<file path="config.mk">
export PLATFORM = asap7
export DESIGN_NAME = pwm_phase_gen_flat
export DESIGN_NICKNAME = d
export VERILOG_FILES = /design/src/rtl/pwm_phase_gen_if.sv /design/src/rtl/pwm_phase_gen.sv /design/src/flat_wrapper.sv
export SDC_FILE = /design/constraint.sdc
export NUM_CORES = 1
export LEC_CHECK = 0
export BUFFER_PORTS_ARGS = -buffer_cell BUFx2_ASAP7_75t_R
export CAP_MARGIN = 20
export CORE_MARGIN = 1
export CORE_UTILIZATION = 30
export CORNER = BC
export CTS_BUF_LIST = BUFx16f_ASAP7_75t_R
export DETAILED_ROUTE_END_ITERATION = 12
export SYNTH_ARGS = -nofsm -noshare
export SYNTH_HDL_FRONTEND = slang
export SYNTH_SLANG_ARGS = --single-unit
</file>
<file path="constraint.sdc">
# times in ps, capacitances in fF
create_clock -name axi_clk -period 566 [get_ports axi_clk]
set_clock_uncertainty 15 [all_clocks]
set_input_delay 0 -clock axi_clk [delete_from_list [all_inputs] [get_ports axi_clk]]
set_output_delay 0 -clock axi_clk [all_outputs]
set_load 10 [all_outputs]
</file>
<file path="src/rtl/pwm_phase_gen_if.sv">
// Settings/status bundle between the channel's control source and pwm_phase_gen.
// With PWM_PHASE_GEN_POL_EN defined, the bundle also carries the pwm_pol_i polarity bit.
interface pwm_phase_gen_if #(
    parameter int PWM_CNT_WIDTH = 24
);
    logic                     pwm_en_i;
    logic [PWM_CNT_WIDTH-1:0] pwm_period_i;
    logic [PWM_CNT_WIDTH-1:0] pwm_duty_i;
    logic [PWM_CNT_WIDTH-1:0] phase_static_i;
    logic                     phase_sel_i;
    logic [PWM_CNT_WIDTH-1:0] phase_fsm_i;
`ifdef PWM_PHASE_GEN_POL_EN
    logic                     pwm_pol_i;
`endif
    logic                     pwm_sig_o;
    logic [PWM_CNT_WIDTH-1:0] pwm_cnt_o;
    logic                     pwm_wrap_o;
    logic                     pwm_upd_o;

`ifdef PWM_PHASE_GEN_POL_EN
    modport master (
        output pwm_en_i, pwm_period_i, pwm_duty_i, phase_static_i, phase_sel_i, phase_fsm_i,
        output pwm_pol_i,
        input  pwm_sig_o, pwm_cnt_o, pwm_wrap_o, pwm_upd_o
    );
    modport slave (
        input  pwm_en_i, pwm_period_i, pwm_duty_i, phase_static_i, phase_sel_i, phase_fsm_i,
        input  pwm_pol_i,
        output pwm_sig_o, pwm_cnt_o, pwm_wrap_o, pwm_upd_o
    );
`else
    modport master (
        output pwm_en_i, pwm_period_i, pwm_duty_i, phase_static_i, phase_sel_i, phase_fsm_i,
        input  pwm_sig_o, pwm_cnt_o, pwm_wrap_o, pwm_upd_o
    );
    modport slave (
        input  pwm_en_i, pwm_period_i, pwm_duty_i, phase_static_i, phase_sel_i, phase_fsm_i,
        output pwm_sig_o, pwm_cnt_o, pwm_wrap_o, pwm_upd_o
    );
`endif
endinterface

</file>
<file path="src/rtl/pwm_phase_gen.sv">
// Single-channel phase-offset PWM generator; all settings are shadowed and applied at period wrap.
// Optional output polarity: define PWM_PHASE_GEN_POL_EN.
module pwm_phase_gen #(
    parameter int PWM_CNT_WIDTH = 24
) (
    input  logic           axi_clk,
    input  logic           axi_rstn,
    pwm_phase_gen_if.slave pwm_if
);
    localparam int W = PWM_CNT_WIDTH;

    typedef enum logic {
        ST_DIS = 1'b0,
        ST_RUN = 1'b1
    } state_t;

    state_t         state_q, state_d;
    logic [W-1:0]   cnt_q, cnt_d;
    logic [W-1:0]   sh_period_q, sh_period_d;
    logic [W-1:0]   sh_duty_q, sh_duty_d;
    logic [W-1:0]   sh_phase_q, sh_phase_d;
    logic           sig_q, sig_d;
    logic           upd_q, upd_d;

    logic           load;
    logic           wrap;
    logic [W-1:0]   phase_mux;
    logic [W-1:0]   phase_clamped;
    logic [W:0]     rel_raw;
    logic [W:0]     rel;
    logic           in_window;
    logic           cmp_out;
    logic           pol_in;
    logic           pol_cur;

`ifdef PWM_PHASE_GEN_POL_EN
    logic           sh_pol_q, sh_pol_d;

    assign pol_in  = pwm_if.pwm_pol_i;
    assign pol_cur = sh_pol_q;
`else
    assign pol_in  = 1'b0;
    assign pol_cur = 1'b0;
`endif

    // Phase source is picked here but only reaches the shadow set at a load edge.
    assign phase_mux     = pwm_if.phase_sel_i ? pwm_if.phase_fsm_i : pwm_if.phase_static_i;
    assign phase_clamped = (phase_mux > pwm_if.pwm_period_i) ? pwm_if.pwm_period_i : phase_mux;

    assign wrap = (state_q == ST_RUN) && (cnt_q == sh_period_q);

    // Position inside the phase-shifted window, folded back into 0..period when it goes negative.
    always_comb begin
        rel_raw = {1'b0, cnt_q} - {1'b0, sh_phase_q};
        rel     = rel_raw;
        if (rel_raw[W]) begin
            rel = rel_raw + {1'b0, sh_period_q} + (W+1)'(1);
        end
    end

    assign in_window = (rel < {1'b0, sh_duty_q});
    assign cmp_out   = in_window ^ pol_cur;

    always_comb begin
        state_d     = state_q;
        cnt_d       = cnt_q;
        sh_period_d = sh_period_q;
        sh_duty_d   = sh_duty_q;
        sh_phase_d  = sh_phase_q;
        sig_d       = sig_q;
        upd_d       = 1'b0;
        load        = 1'b0;
`ifdef PWM_PHASE_GEN_POL_EN
        sh_pol_d    = sh_pol_q;
`endif

        case (state_q)
            ST_DIS: begin
                cnt_d = '0;
                sig_d = pol_cur;
                if (pwm_if.pwm_en_i) begin
                    load    = 1'b1;
                    state_d = ST_RUN;
                    sig_d   = pol_in;
                end
            end
            ST_RUN: begin
                if (!pwm_if.pwm_en_i) begin
                    // Disable beats a coincident wrap: no reload, no update pulse.
                    state_d = ST_DIS;
                    cnt_d   = '0;
                    sig_d   = pol_cur;
                end else begin
                    sig_d = cmp_out;
                    if (wrap) begin
                        cnt_d = '0;
                        load  = 1'b1;
                    end else begin
                        cnt_d = cnt_q + W'(1);
                    end
                end
            end
            default: begin
                state_d = ST_DIS;
                cnt_d   = '0;
                sig_d   = 1'b0;
            end
        endcase

        if (load) begin
            sh_period_d = pwm_if.pwm_period_i;
            sh_duty_d   = pwm_if.pwm_duty_i;
            sh_phase_d  = phase_clamped;
            upd_d       = 1'b1;
`ifdef PWM_PHASE_GEN_POL_EN
            sh_pol_d    = pol_in;
`endif
        end
    end

    always_ff @(posedge axi_clk or negedge axi_rstn) begin
        if (!axi_rstn) begin
            state_q     <= ST_DIS;
            cnt_q       <= '0;
            sh_period_q <= '0;
            sh_duty_q   <= '0;
            sh_phase_q  <= '0;
            sig_q       <= 1'b0;
            upd_q       <= 1'b0;
        end else begin
            state_q     <= state_d;
            cnt_q       <= cnt_d;
            sh_period_q <= sh_period_d;
            sh_duty_q   <= sh_duty_d;
            sh_phase_q  <= sh_phase_d;
            sig_q       <= sig_d;
            upd_q       <= upd_d;
        end
    end

`ifdef PWM_PHASE_GEN_POL_EN
    always_ff @(posedge axi_clk or negedge axi_rstn) begin
        if (!axi_rstn) begin
            sh_pol_q <= 1'b0;
        end else begin
            sh_pol_q <= sh_pol_d;
        end
    end
`endif

    assign pwm_if.pwm_sig_o  = sig_q;
    assign pwm_if.pwm_cnt_o  = cnt_q;
    assign pwm_if.pwm_wrap_o = wrap;
    assign pwm_if.pwm_upd_o  = upd_q;

endmodule

</file>
<file path="src/flat_wrapper.sv">
// flat-port wrapper written by rule: the top's interface ports become plain ports
module pwm_phase_gen_flat 
#(
    parameter int PWM_CNT_WIDTH = 24
)
  (axi_clk, axi_rstn, pwm_if_pwm_en_i, pwm_if_pwm_period_i, pwm_if_pwm_duty_i, pwm_if_phase_static_i, pwm_if_phase_sel_i, pwm_if_phase_fsm_i, pwm_if_pwm_sig_o, pwm_if_pwm_cnt_o, pwm_if_pwm_wrap_o, pwm_if_pwm_upd_o);
  pwm_phase_gen_if #(.PWM_CNT_WIDTH(PWM_CNT_WIDTH)) pwm_if_i ();
  input  logic axi_clk;
  input  logic axi_rstn;
  input wire logic [$bits(pwm_if_i.pwm_en_i)-1:0] pwm_if_pwm_en_i;
  input wire logic [$bits(pwm_if_i.pwm_period_i)-1:0] pwm_if_pwm_period_i;
  input wire logic [$bits(pwm_if_i.pwm_duty_i)-1:0] pwm_if_pwm_duty_i;
  input wire logic [$bits(pwm_if_i.phase_static_i)-1:0] pwm_if_phase_static_i;
  input wire logic [$bits(pwm_if_i.phase_sel_i)-1:0] pwm_if_phase_sel_i;
  input wire logic [$bits(pwm_if_i.phase_fsm_i)-1:0] pwm_if_phase_fsm_i;
  output wire logic [$bits(pwm_if_i.pwm_sig_o)-1:0] pwm_if_pwm_sig_o;
  output wire logic [$bits(pwm_if_i.pwm_cnt_o)-1:0] pwm_if_pwm_cnt_o;
  output wire logic [$bits(pwm_if_i.pwm_wrap_o)-1:0] pwm_if_pwm_wrap_o;
  output wire logic [$bits(pwm_if_i.pwm_upd_o)-1:0] pwm_if_pwm_upd_o;
  assign pwm_if_i.pwm_en_i = pwm_if_pwm_en_i;
  assign pwm_if_i.pwm_period_i = pwm_if_pwm_period_i;
  assign pwm_if_i.pwm_duty_i = pwm_if_pwm_duty_i;
  assign pwm_if_i.phase_static_i = pwm_if_phase_static_i;
  assign pwm_if_i.phase_sel_i = pwm_if_phase_sel_i;
  assign pwm_if_i.phase_fsm_i = pwm_if_phase_fsm_i;
  assign pwm_if_pwm_sig_o = pwm_if_i.pwm_sig_o;
  assign pwm_if_pwm_cnt_o = pwm_if_i.pwm_cnt_o;
  assign pwm_if_pwm_wrap_o = pwm_if_i.pwm_wrap_o;
  assign pwm_if_pwm_upd_o = pwm_if_i.pwm_upd_o;
  pwm_phase_gen #(.PWM_CNT_WIDTH(PWM_CNT_WIDTH)) u_core (.axi_clk(axi_clk), .axi_rstn(axi_rstn), .pwm_if(pwm_if_i));
endmodule
</file>
==> results.yml, run 1 <==
critical_path:
  crit_type: "reg2reg"
  regToRegStartpoint: "u_core.sh_phase_q[0]$_DFFE_PN0P_"
  arrival_ps: 567
  crit_path_end_kind: "flop"
  critPathRequiredTime_ps: 586
  ff2ff_path_depth: 18
  r2r-end: "u_core.pwm_if.pwm_sig_o$_DFF_PN0_"
  startpoint_type: "flop"
  regToRegSetupSlack_ps: 20
  cp_max_fo: 33
synthesis:
  synthCells: 1339
  synth.cell_area_um2: 167.3
  async_flop_share_pct: 100.0
  ys_warn_count: 1
  ys_seq_area_share_pct: 22.44
  yosys.cell_types.count: 54
  synth_top_cell_by_area: "DFFASRHQNx1"
  synth_ff_type: "DFFASRHQNx1"
  synth.top_cells.by_area: "DFFASRHQNx1 (22%), XNOR2x2 (8.9%), AO21x1 (6.7%)"
  synth_top_area_share_pct: 22.44
  synth-seq-cells: 99
  syn_area_per_cell_um2: 0.1249
flow_run:
  drv_cap: 0
timing:
  max_freq_mhz: 1830
  hold_violations: 0
  tightest_slew_ps: 158.1
  rsz0062_at_grt: "no"
  fin_tns_setup_ps: 0
  fin_crit_sh_pct: 96.55
  slew_viol_final: 0
  finalCriticalPeriod_ps: 546.5
  max_slew_margin_pct: 50.58
  setup_slack_ps: 19.53
  setup_viol_count_final: 0
place:
  dp_hpwl_um: 3562
  routabilityCongestion: 0.6014
  place_worst_setup_slack_ps: 19.47
  io_buffer_count: 126
cts:
  clock_latency_ps: 45
  post_cts_resized: 0
  clk_pin_slew_ps: 13
  htree_levels: 3
  cts_root_buf: "BUFx16f"
  cts_tree: "built"
  clock_sinks: 99
  cts_buffers: 9
  clk_path_buf_depth: 2
floorplanning:
  die_area_um2: 656.0
  die_w_um: 25.61
  die_h_um: 25.61
  ios: 127
  start_util_pct: 30.24
  rows: 87
  core_area_um2: 553.0
pwr:
  powerDensity_mw_per_mm2: 7309
  pwr-share-clk_pct: 18.6
  p_sw_uw: 617.6
  p_leak_nw: 127.7
  total_power_mw: 1.521
  intPower_uw: 903.1
  combinationalPowerShare_pct: 62.2
  seq_power_share_pct: 19.3
  swShare_pct: 40.61
  peakVddDrop_mv: 2.255
grt:
  grt_start_max_net_pins: 54
  grt_pass1_wl_um: 6865
  grt_usage_pct: 8.245
  grt_overflow: 0
  first_global_vias: 12980
routing:
  post_drt_wl_per_cell_um: 2.226
  drtIter0Drc: 322
  ant_nets: 0
  m3_length_um: 2100
  vias: 14410
  drc_errors: 0
  wl_m2_um: 1894
  first_pass_iters: 4
  routed_wl_um: 4449
  wl_m4_um: 368
  detail_route.vias_per_cell: 7.208
layout:
  fin_util_pct: 37.63
  syn_to_final_growth_pct: 24.41
  layout_commonest_cell: "BUFx2"
  layout-drive-gt1-share_pct: 48.00
  final_cell_mix: "BUFx2 (413), AO21x1 (128), NAND2x1 (116)"
  nets: 1924
  num_antenna_cells: 0
min_path:
  hold_path.class: "in2async"
run_status:
  status: "completed"
[cells in the mapped netlist, drive strengths merged, types with 10 or more instances]
cell type / instances
AND2: 112
AND3: 58
AND4: 26
AND5: 11
AO21: 130
AO22: 19
AO221: 20
AOI21: 36
BUF: 60
DFFASRHQN: 99
INV: 95
MAJ: 40
NAND2: 117
NAND3: 10
NOR2: 91
OA21: 57
OA211: 25
OAI21: 21
OR2: 34
OR3: 44
OR4: 25
OR5: 11
XNOR2: 100
XOR2: 23
[worst max path at each step]
stage	startpoint	endpoint	slack, ps	cells past startpoint
2_1_floorplan	u_core.sh_phase_q[0]$_DFFE_PN0P_	u_core.pwm_if.pwm_sig_o$_DFF_PN0_	47	19
3_3_place_gp	u_core.sh_phase_q[0]$_DFFE_PN0P_	u_core.pwm_if.pwm_sig_o$_DFF_PN0_	24	19
3_5_place_dp	u_core.sh_phase_q[0]$_DFFE_PN0P_	u_core.pwm_if.pwm_sig_o$_DFF_PN0_	19	19
4_1_cts	u_core.sh_phase_q[0]$_DFFE_PN0P_	u_core.pwm_if.pwm_sig_o$_DFF_PN0_	12	19
5_1_grt	u_core.sh_phase_q[0]$_DFFE_PN0P_	u_core.pwm_if.pwm_sig_o$_DFF_PN0_	2	18
6_report	u_core.sh_phase_q[0]$_DFFE_PN0P_	u_core.pwm_if.pwm_sig_o$_DFF_PN0_	20	18
[routing by layer]
layer | up-vias | track usage, % | part of all wire, %
M5 | 2 | 1.584 | 2.0
M2 | 7956 | 20.48 | 43
M6 | 0 | 0 | 0
M4 | 77 | 1.931 | 8.3
M3 | 792 | 16.12 | 47
M1 | 5581 | - | -
M7 | - | 0 | 0
[timing repair]
item / in CTS / in global routing
setup buffers: 0 / 1
endpoints found under the setup margin: 0 / 1
hold buffers: 287 / 0
endpoints found under the hold margin: 125 / 0
[cells by family (layout without fill, tap and decap cells)]
logic type / count (synthesis) / after routing / synth area share, %
AOI/OAI and AO/OA: 372 / 372 / 26.39
xor gates and xnor gates: 123 / 123 / 11.85
adders and majority gates: 44 / 44 / 3.626
buffers and inverters: 155 / 543 / 5.448
DFF: 99 / 99 / 22.44
other: 1 / 99 / 0.02615
and+or+nand+nor: 545 / 545 / 30.22
[worst max-delay path: stages (launching register included)]
cell,delay [ps]
DFFASRHQNx1,52
INVx1,14
AND2x2,18
FAx1,20
MAJx2,34
AO21x1,25
AO21x1,25
AO21x2,26
AO21x1,27
AO221x1,46
NAND2x2,55
OA21x2,26
XNOR2x2,23
XNOR2x2,25
AO21x1,18
OR5x1,29
AO21x1,18
AO21x1,16
AND2x4,13
[power groups by stage]
stage	clock, mW	sequential, mW	combinational, mW
2_1_floorplan	0	0.272	0.798
3_3_place_gp	0	0.296	0.871
3_5_place_dp	0	0.296	0.878
4_1_cts	0.286	0.292	0.940
5_1_grt	0.294	0.296	0.982
6_report	0.282	0.293	0.946
[registers in the layout, indices dropped and copies added, names as in the netlist]
register and count:
u_core.pwm_if.pwm_cnt_o 24, u_core.sh_duty_q 24, u_core.sh_period_q 24, u_core.sh_phase_q 24, u_core.pwm_if.pwm_sig_o 1, u_core.pwm_if.pwm_upd_o 1, u_core.state_q 1
[through the flow]
stage | hold slack (ps) | cell area, um2 | cells
finish | 3.917 | 208.1 | 1999
global route | 2.545 | 208.1 | 1999
CTS | 0.4554 | 208.0 | 1998
detailed placement | -11.54 | 182.8 | 1695
global placement | -11.67 | 182.6 | 1694
floorplan | -31.90 | 171.5 | 1437
[final cells by class]
class	count	area, um2
Clock buffer	9	2.887
Clock inverter	7	1.385
Fill cell	2615	345.0
Inverter	95	4.272
Multi-Input combinational cell	1084	120.6
Sequential cell	99	37.53
Tap cell	174	5.074
Tie cell	99	4.330
Timing Repair Buffer	432	32.03
Note: power is estimated with default switching activity, not from simulation.
==> inputs of run 2 (changes only) <==
CELL_PAD_IN_SITES_DETAIL_PLACEMENT = 1   (was default)
CELL_PAD_IN_SITES_GLOBAL_PLACEMENT = 1   (was default)
PLACE_DENSITY_LB_ADDON = 0.1   (was default)
==> results.yml, run 2 (same netlist as run 1, synthesis figures left out) <==
run_status:
  status: "completed"
floorplanning:
  core_area_um2: 553.0
  die_h_um: 25.61
  ios: 127
  start_util_pct: 30.24
  die_w_um: 25.61
  die_area_um2: 656.0
  rows: 87
routing:
  routed_wl_um: 5162
  detail_route.vias_per_cell: 7.105
  drc_errors: 0
  first_pass_iters: 4
  vias: 14410
  post_drt_wl_per_cell_um: 2.545
  drtIter0Drc: 258
  ant_nets: 0
layout:
  nets: 1953
  fill_cells: 3557
  num_antenna_cells: 0
  seqCellArea_um2: 37.53
  final_cell_mix: "BUFx2 (443), AO21x1 (128), NAND2x1 (116)"
  fin_util_pct: 38.02
  layout_commonest_cell: "BUFx2"
  layout-drive-gt1-share_pct: 48.81
  multi_input_area_um2: 120.6
  syn_to_final_growth_pct: 25.71
  design_area_um2: 210.3
timing:
  hold_violations: 0
  slew_viol_final: 0
  whs_ps: 4.800
  max_slew_margin_pct: 48.59
  setup_viol_count_final: 0
  max_freq_mhz: 1826
  rsz0062_at_grt: "no"
  finalCriticalPeriod_ps: 547.6
  fin_crit_sh_pct: 96.75
  tightest_slew_ps: 164.5
  fin_tns_setup_ps: 0
critical_path:
  cp_slowest_cell: "DFFASRHQNx1"
  critPathMaxStageDelay_ps: 54
  cp_top_family: "compound AO/OA/AOI/OAI gates"
  crit_buf_inv: 3
  cp_cell_sequence: "INVx1 -> AND2x2 -> FAx1 -> BUFx3 -> FAx1 -> FAx1 -> INVx1 -> AO211x2 -> AOI22x1 -> AOI211x1 -> OR4x1 -> AO31x2 -> AO21x1 -> OA211x2 -> OR3x1 -> XNOR2x1 -> AO221x1 -> OR4x1 -> AO21x1 -> AND2x4"
  startpoint_type: "flop"
  critPathRequiredTime_ps: 586
  crit_type: "reg2reg"
  crit_top_cell: "FAx1"
  arrival_ps: 567
  cp_max_fo: 5
  crit_path_end_kind: "flop"
pwr:
  total_power_mw: 1.552
  intPower_uw: 909.1
  combinationalPowerShare_pct: 62.2
  seq_power_share_pct: 18.9
  p_sw_uw: 642.3
  pwr-share-clk_pct: 18.9
  p_leak_nw: 129.1
  peakVddDrop_mv: 2.184
  powerDensity_mw_per_mm2: 7379
  swShare_pct: 41.40
grt:
  grt_overflow: 0
  grt_pass1_wl_um: 7757
  groute.layer.m3.usage_pct: 20.63
  use_m2_pct: 22.19
  grt.busiest_layer: "M2"
  first_global_vias: 13560
  grt_start_max_net_pins: 66
  grt_use_m4_pct: 1.801
  grt_usage_pct: 9.604
cts:
  clk_pin_slew_ps: 17
  clock_sinks: 99
  clk_path_buf_depth: 2
  cts_root_buf: "BUFx16f"
  clock_latency_ps: 45
  cts_buffers: 9
  cts_tree: "built"
  htree_levels: 3
place:
  dp_hpwl_um: 4074
  dpl_cell_area_um2: 182.6
  routabilityCongestion: 0.6002
  io_buffer_count: 126
min_path:
  hold_path.class: "in2reg"
flow_run:
  drv_cap: 0
[run 2: changes by cell type in the layout (fill, tap and decap cells not counted), sizes merged]
cell     delta
BUF        +29
CKINVDC     +1
INV         -1
[run 2: final timing paths]
| kind | start | to | slack, ps | cells past startpoint |
|---|---|---|---|---|
| hold reg to reg | u_core.sh_phase_q[23]$_DFFE_PN0P_ | u_core.sh_phase_q[23]$_DFFE_PN0P_ | 36 | 1 |
| setup reg to reg | u_core.sh_phase_q[0]$_DFFE_PN0P_ | u_core.pwm_if.pwm_sig_o$_DFF_PN0_ | 18 | 20 |
| max in group asynchronous | axi_rstn | u_core.sh_duty_q[11]$_DFFE_PN0P_ | 475 | 5 |
| min in group asynchronous | axi_rstn | u_core.pwm_if.pwm_upd_o$_DFF_PN0_ | 7 | 5 |
| hold / removal | pwm_if_pwm_duty_i[21] | u_core.sh_duty_q[21]$_DFFE_PN0P_ | 5 | 6 |
| setup / recovery | u_core.sh_phase_q[0]$_DFFE_PN0P_ | u_core.pwm_if.pwm_sig_o$_DFF_PN0_ | 18 | 20 |
[run 2: through the flow]
step                setup WS, ps  instances
global route              0.3551       2028
CTS                        17.62       2028
detailed placement         9.884       1694
finish                     18.41       2028
floorplan                  47.09       1437
global placement           16.53       1694
[run 2: tightest hold or removal path, stage by stage]
cell	delay, ps
BUFx2	10
BUFx2	12
BUFx2	12
BUFx2	12
AO21x1	14
BUFx2	13
[run 2: power groups by stage]
stage | Combinational [mW] | Clock (mW) | Sequential (mW)
floorplan | 0.798 | 0 | 0.272
global placement | 0.894 | 0 | 0.297
detailed placement | 0.899 | 0 | 0.297
CTS | 0.969 | 0.300 | 0.293
global route | 1.01 | 0.308 | 0.296
finish | 0.965 | 0.294 | 0.293
[run 2: metal layers]
| layer | routed length, um | up-vias |
|---|---|---|
| M7 | 0 | - |
| M4 | 229 | 75 |
| M3 | 2655 | 451 |
| M5 | 84 | 0 |
| M2 | 2193 | 8247 |
| M1 | - | 5635 |
| M6 | 0 | 0 |
[run 2: final cells by class]
| class | instances | share of cell area (%) |
|---|---|---|
| Inverter | 95 | 2.032 |
| Tie cell | 99 | 2.059 |
| Clock inverter | 7 | 0.7697 |
| Timing Repair Buffer | 461 | 16.16 |
| Clock buffer | 9 | 1.373 |
| Sequential cell | 99 | 17.85 |
| Multi-Input combinational cell | 1084 | 57.34 |
| Tap cell | 174 | 2.413 |
[run 2: what timing repair did]
item | 4_1_cts | 5_1_grt
setup buffers | 1 | 0
hold buffers | 317 | 0
gates resized for setup | 0 | 0
hold endpoints to repair | 112 | 0
setup endpoints to repair | 1 | 0
==> inputs of run 3 (changes only) <==
ABC_AREA = 1   (was default)
==> results.yml, run 3 <==
routing:
  drtIter0Drc: 185
  vias: 14280
  routed_wl_um: 4973
  drc_errors: 0
  ant_nets: 0
  detail_route.vias_per_cell: 6.427
  post_drt_wl_per_cell_um: 2.239
  first_pass_iters: 4
pwr:
  pwr-share-clk_pct: 17.9
  p_leak_nw: 124.4
  intPower_uw: 805.5
  combinationalPowerShare_pct: 64.2
  seq_power_share_pct: 18.0
  powerDensity_mw_per_mm2: 7110
  swShare_pct: 47.90
  p_sw_uw: 740.5
  peakVddDrop_mv: 2.569
synthesis:
  synth_top_cell_by_area: "DFFASRHQNx1"
  async_flop_share_pct: 100.0
  synth_ff_type: "DFFASRHQNx1"
  ys_warn_count: 1
  yosys.cell_types.count: 43
  synth-seq-cells: 99
  syn_area_per_cell_um2: 0.1144
  yosysMostFrequentCell: "INVx1"
  synth.cell_area_um2: 176.6
  synth_top_area_share_pct: 21.25
  synthCells: 1543
  ys_seq_area_share_pct: 21.25
  synth.top_cells.by_area: "DFFASRHQNx1 (21%), OAI21x1 (9.3%), NAND2x1 (9.3%)"
  netlist_top_cells_count: "INVx1 (233), NAND2x1 (187), NOR2x1 (162)"
cts:
  clk_pin_slew_ps: 15
  htree_levels: 3
  clock_latency_ps: 47
  cts_buffers: 9
  cts_tree: "built"
  clock_sinks: 99
  post_cts_resized: 0
  clk_path_buf_depth: 2
  cts_root_buf: "BUFx16f"
timing:
  rsz0062_at_grt: "no"
  fin_crit_sh_pct: 93.73
  slew_viol_final: 0
  setup_viol_count_final: 0
  setup_slack_ps: 35.50
  max_slew_margin_pct: 38.64
  tightest_slew_ps: 196.3
  fin_tns_setup_ps: 0
  hold_violations: 0
  max_freq_mhz: 1885
  finalCriticalPeriod_ps: 530.5
layout:
  layout_commonest_cell: "BUFx2"
  layout-drive-gt1-share_pct: 35.29
  nets: 2142
  syn_to_final_growth_pct: 23.16
  fill_cells: 3887
  num_antenna_cells: 0
  final_cell_mix: "BUFx2 (424), INVx1 (232), NAND2x1 (187)"
min_path:
  hold_depth: 6
  hold_path.class: "in2reg"
critical_path:
  ff2ff_path_depth: 26
  critPathRequiredTime_ps: 577
  arrival_ps: 542
  crit_path_end_kind: "flop"
  startpoint_type: "flop"
  crit_type: "reg2reg"
  cp_max_fo: 7
grt:
  grt_start_max_net_pins: 54
  grt_usage_pct: 8.905
  grt_overflow: 0
  grt_pass1_wl_um: 7716
  first_global_vias: 14100
place:
  dp_hpwl_um: 4117
  routabilityCongestion: 0.5853
  io_buffer_count: 126
  place_worst_setup_slack_ps: 40.57
floorplanning:
  die_area_um2: 689.6
  rows: 89
  ios: 127
  core_area_um2: 581.3
  die_h_um: 26.26
  start_util_pct: 30.37
  die_w_um: 26.26
run_status:
  status: "completed"
flow_run:
  drv_cap: 0
## run 3: cell types whose count changed after synthesis, moves of 29 or more
cell	delta
AND2x2	-33
AOI21x1	+99
INVx1	+141
MAJx2	-29
NAND2x1	+71
NOR2x1	+71
OA21x2	-32
OAI21x1	+120
OR3x1	-44
XNOR2x2	-78
XOR2x2	+37
## run 3: final timing paths
check | end | startpoint | slack, ps
min in group asynchronous | u_core.sh_period_q[10]$_DFFE_PN0P_ | axi_rstn | 14
hold reg to reg | u_core.sh_phase_q[14]$_DFFE_PN0P_ | u_core.sh_phase_q[14]$_DFFE_PN0P_ | 30
max in group asynchronous | u_core.sh_duty_q[3]$_DFFE_PN0P_ | axi_rstn | 435
setup reg to reg | u_core.pwm_if.pwm_sig_o$_DFF_PN0_ | u_core.pwm_if.pwm_cnt_o[0]$_DFF_PN0_ | 35
setup / recovery | u_core.pwm_if.pwm_sig_o$_DFF_PN0_ | u_core.pwm_if.pwm_cnt_o[0]$_DFF_PN0_ | 35
hold / removal | u_core.sh_period_q[23]$_DFFE_PN0P_ | pwm_if_pwm_period_i[23] | 2
## run 3: timing repair
action | 4_1_cts | 5_1_grt
endpoints found under the hold margin | 173 | 0
setup buffers | 0 | 0
hold buffers | 298 | 0
## run 3: kinds of logic after synthesis
family / after synthesis / share of synthesized area, %
simple gates: 570 / 31.74
compound gates: 474 / 29.30
buf+inv: 306 / 9.289
flops: 99 / 21.25
xor+xnor: 78 / 7.109
fa+ha+maj: 15 / 1.280
other cells: 1 / 0.02477
## run 3: through the flow
| stage | instances | cell area [um2] | total power [mW] | utilization [%] | hold WS [ps] |
|---|---|---|---|---|---|
| after floorplan | 1641 | 180.9 | 1.113 | - | -31.90 |
| after global placement | 1907 | 191.8 | 1.214 | 33.00 | -12.77 |
| after detailed placement | 1907 | 191.8 | 1.223 | 33.00 | -12.52 |
| after CTS | 2221 | 217.5 | 1.560 | 37.41 | 0.08404 |
| after global routing | 2221 | 217.5 | 1.618 | 37.41 | 0.5772 |
| final | 2221 | 217.5 | 1.546 | 37.41 | 2.125 |
## run 3: final cells by class
cell class	instances	area, um2	share of cell area, %
Clock buffer	9	2.887	1.327
Clock inverter	7	1.035	0.4760
Inverter	255	11.66	5.363
Multi-Input combinational cell	1137	122.6	56.38
Sequential cell	99	37.53	17.26
Tap cell	178	5.190	2.387
Tie cell	99	4.330	1.991
Timing Repair Buffer	437	32.22	14.82
## run 3: metal layers
| metal | GRT usage [%] | up-vias | wire (um) |
|---|---|---|---|
| M7 | 0 | - | 0 |
| M6 | 0 | 0 | 0 |
| M5 | 1.555 | 0 | 76 |
| M4 | 1.528 | 62 | 189 |
| M3 | 18.60 | 373 | 2500 |
| M2 | 21.28 | 7996 | 2206 |
| M1 | - | 5844 | - |
## run 3: power by group through the flow
stage,combinational [mW],sequential [mW],clock [mW]
final,0.992,0.278,0.276
after detailed placement,0.941,0.282,0
after global routing,1.05,0.280,0.290
after floorplan,0.846,0.266,0
after CTS,1.00,0.278,0.281
after global placement,0.933,0.281,0
## run 3: worst max-delay path, stage by stage, from the launching register on
cell and delay [ps]:
DFFASRHQNx1 71, INVx6 13, NOR2x2 12, FAx1 31, INVx1 18, NOR2x1 12, OAI21x1 12, OAI21x1 20
NAND3x1 17, NAND2x1 17, FAx1 65, XOR2x2 37, NAND2x1 12, INVx1 11, NAND2x1 18, OAI21x1 13
INVx2 8, OAI21x1 14, NOR2x2 11, OAI21x1 11, NOR2x1 14, INVx2 8, NAND2x2 11, NOR2x2 11
NAND2x2 10, NOR2x2 9, NOR2x2 7
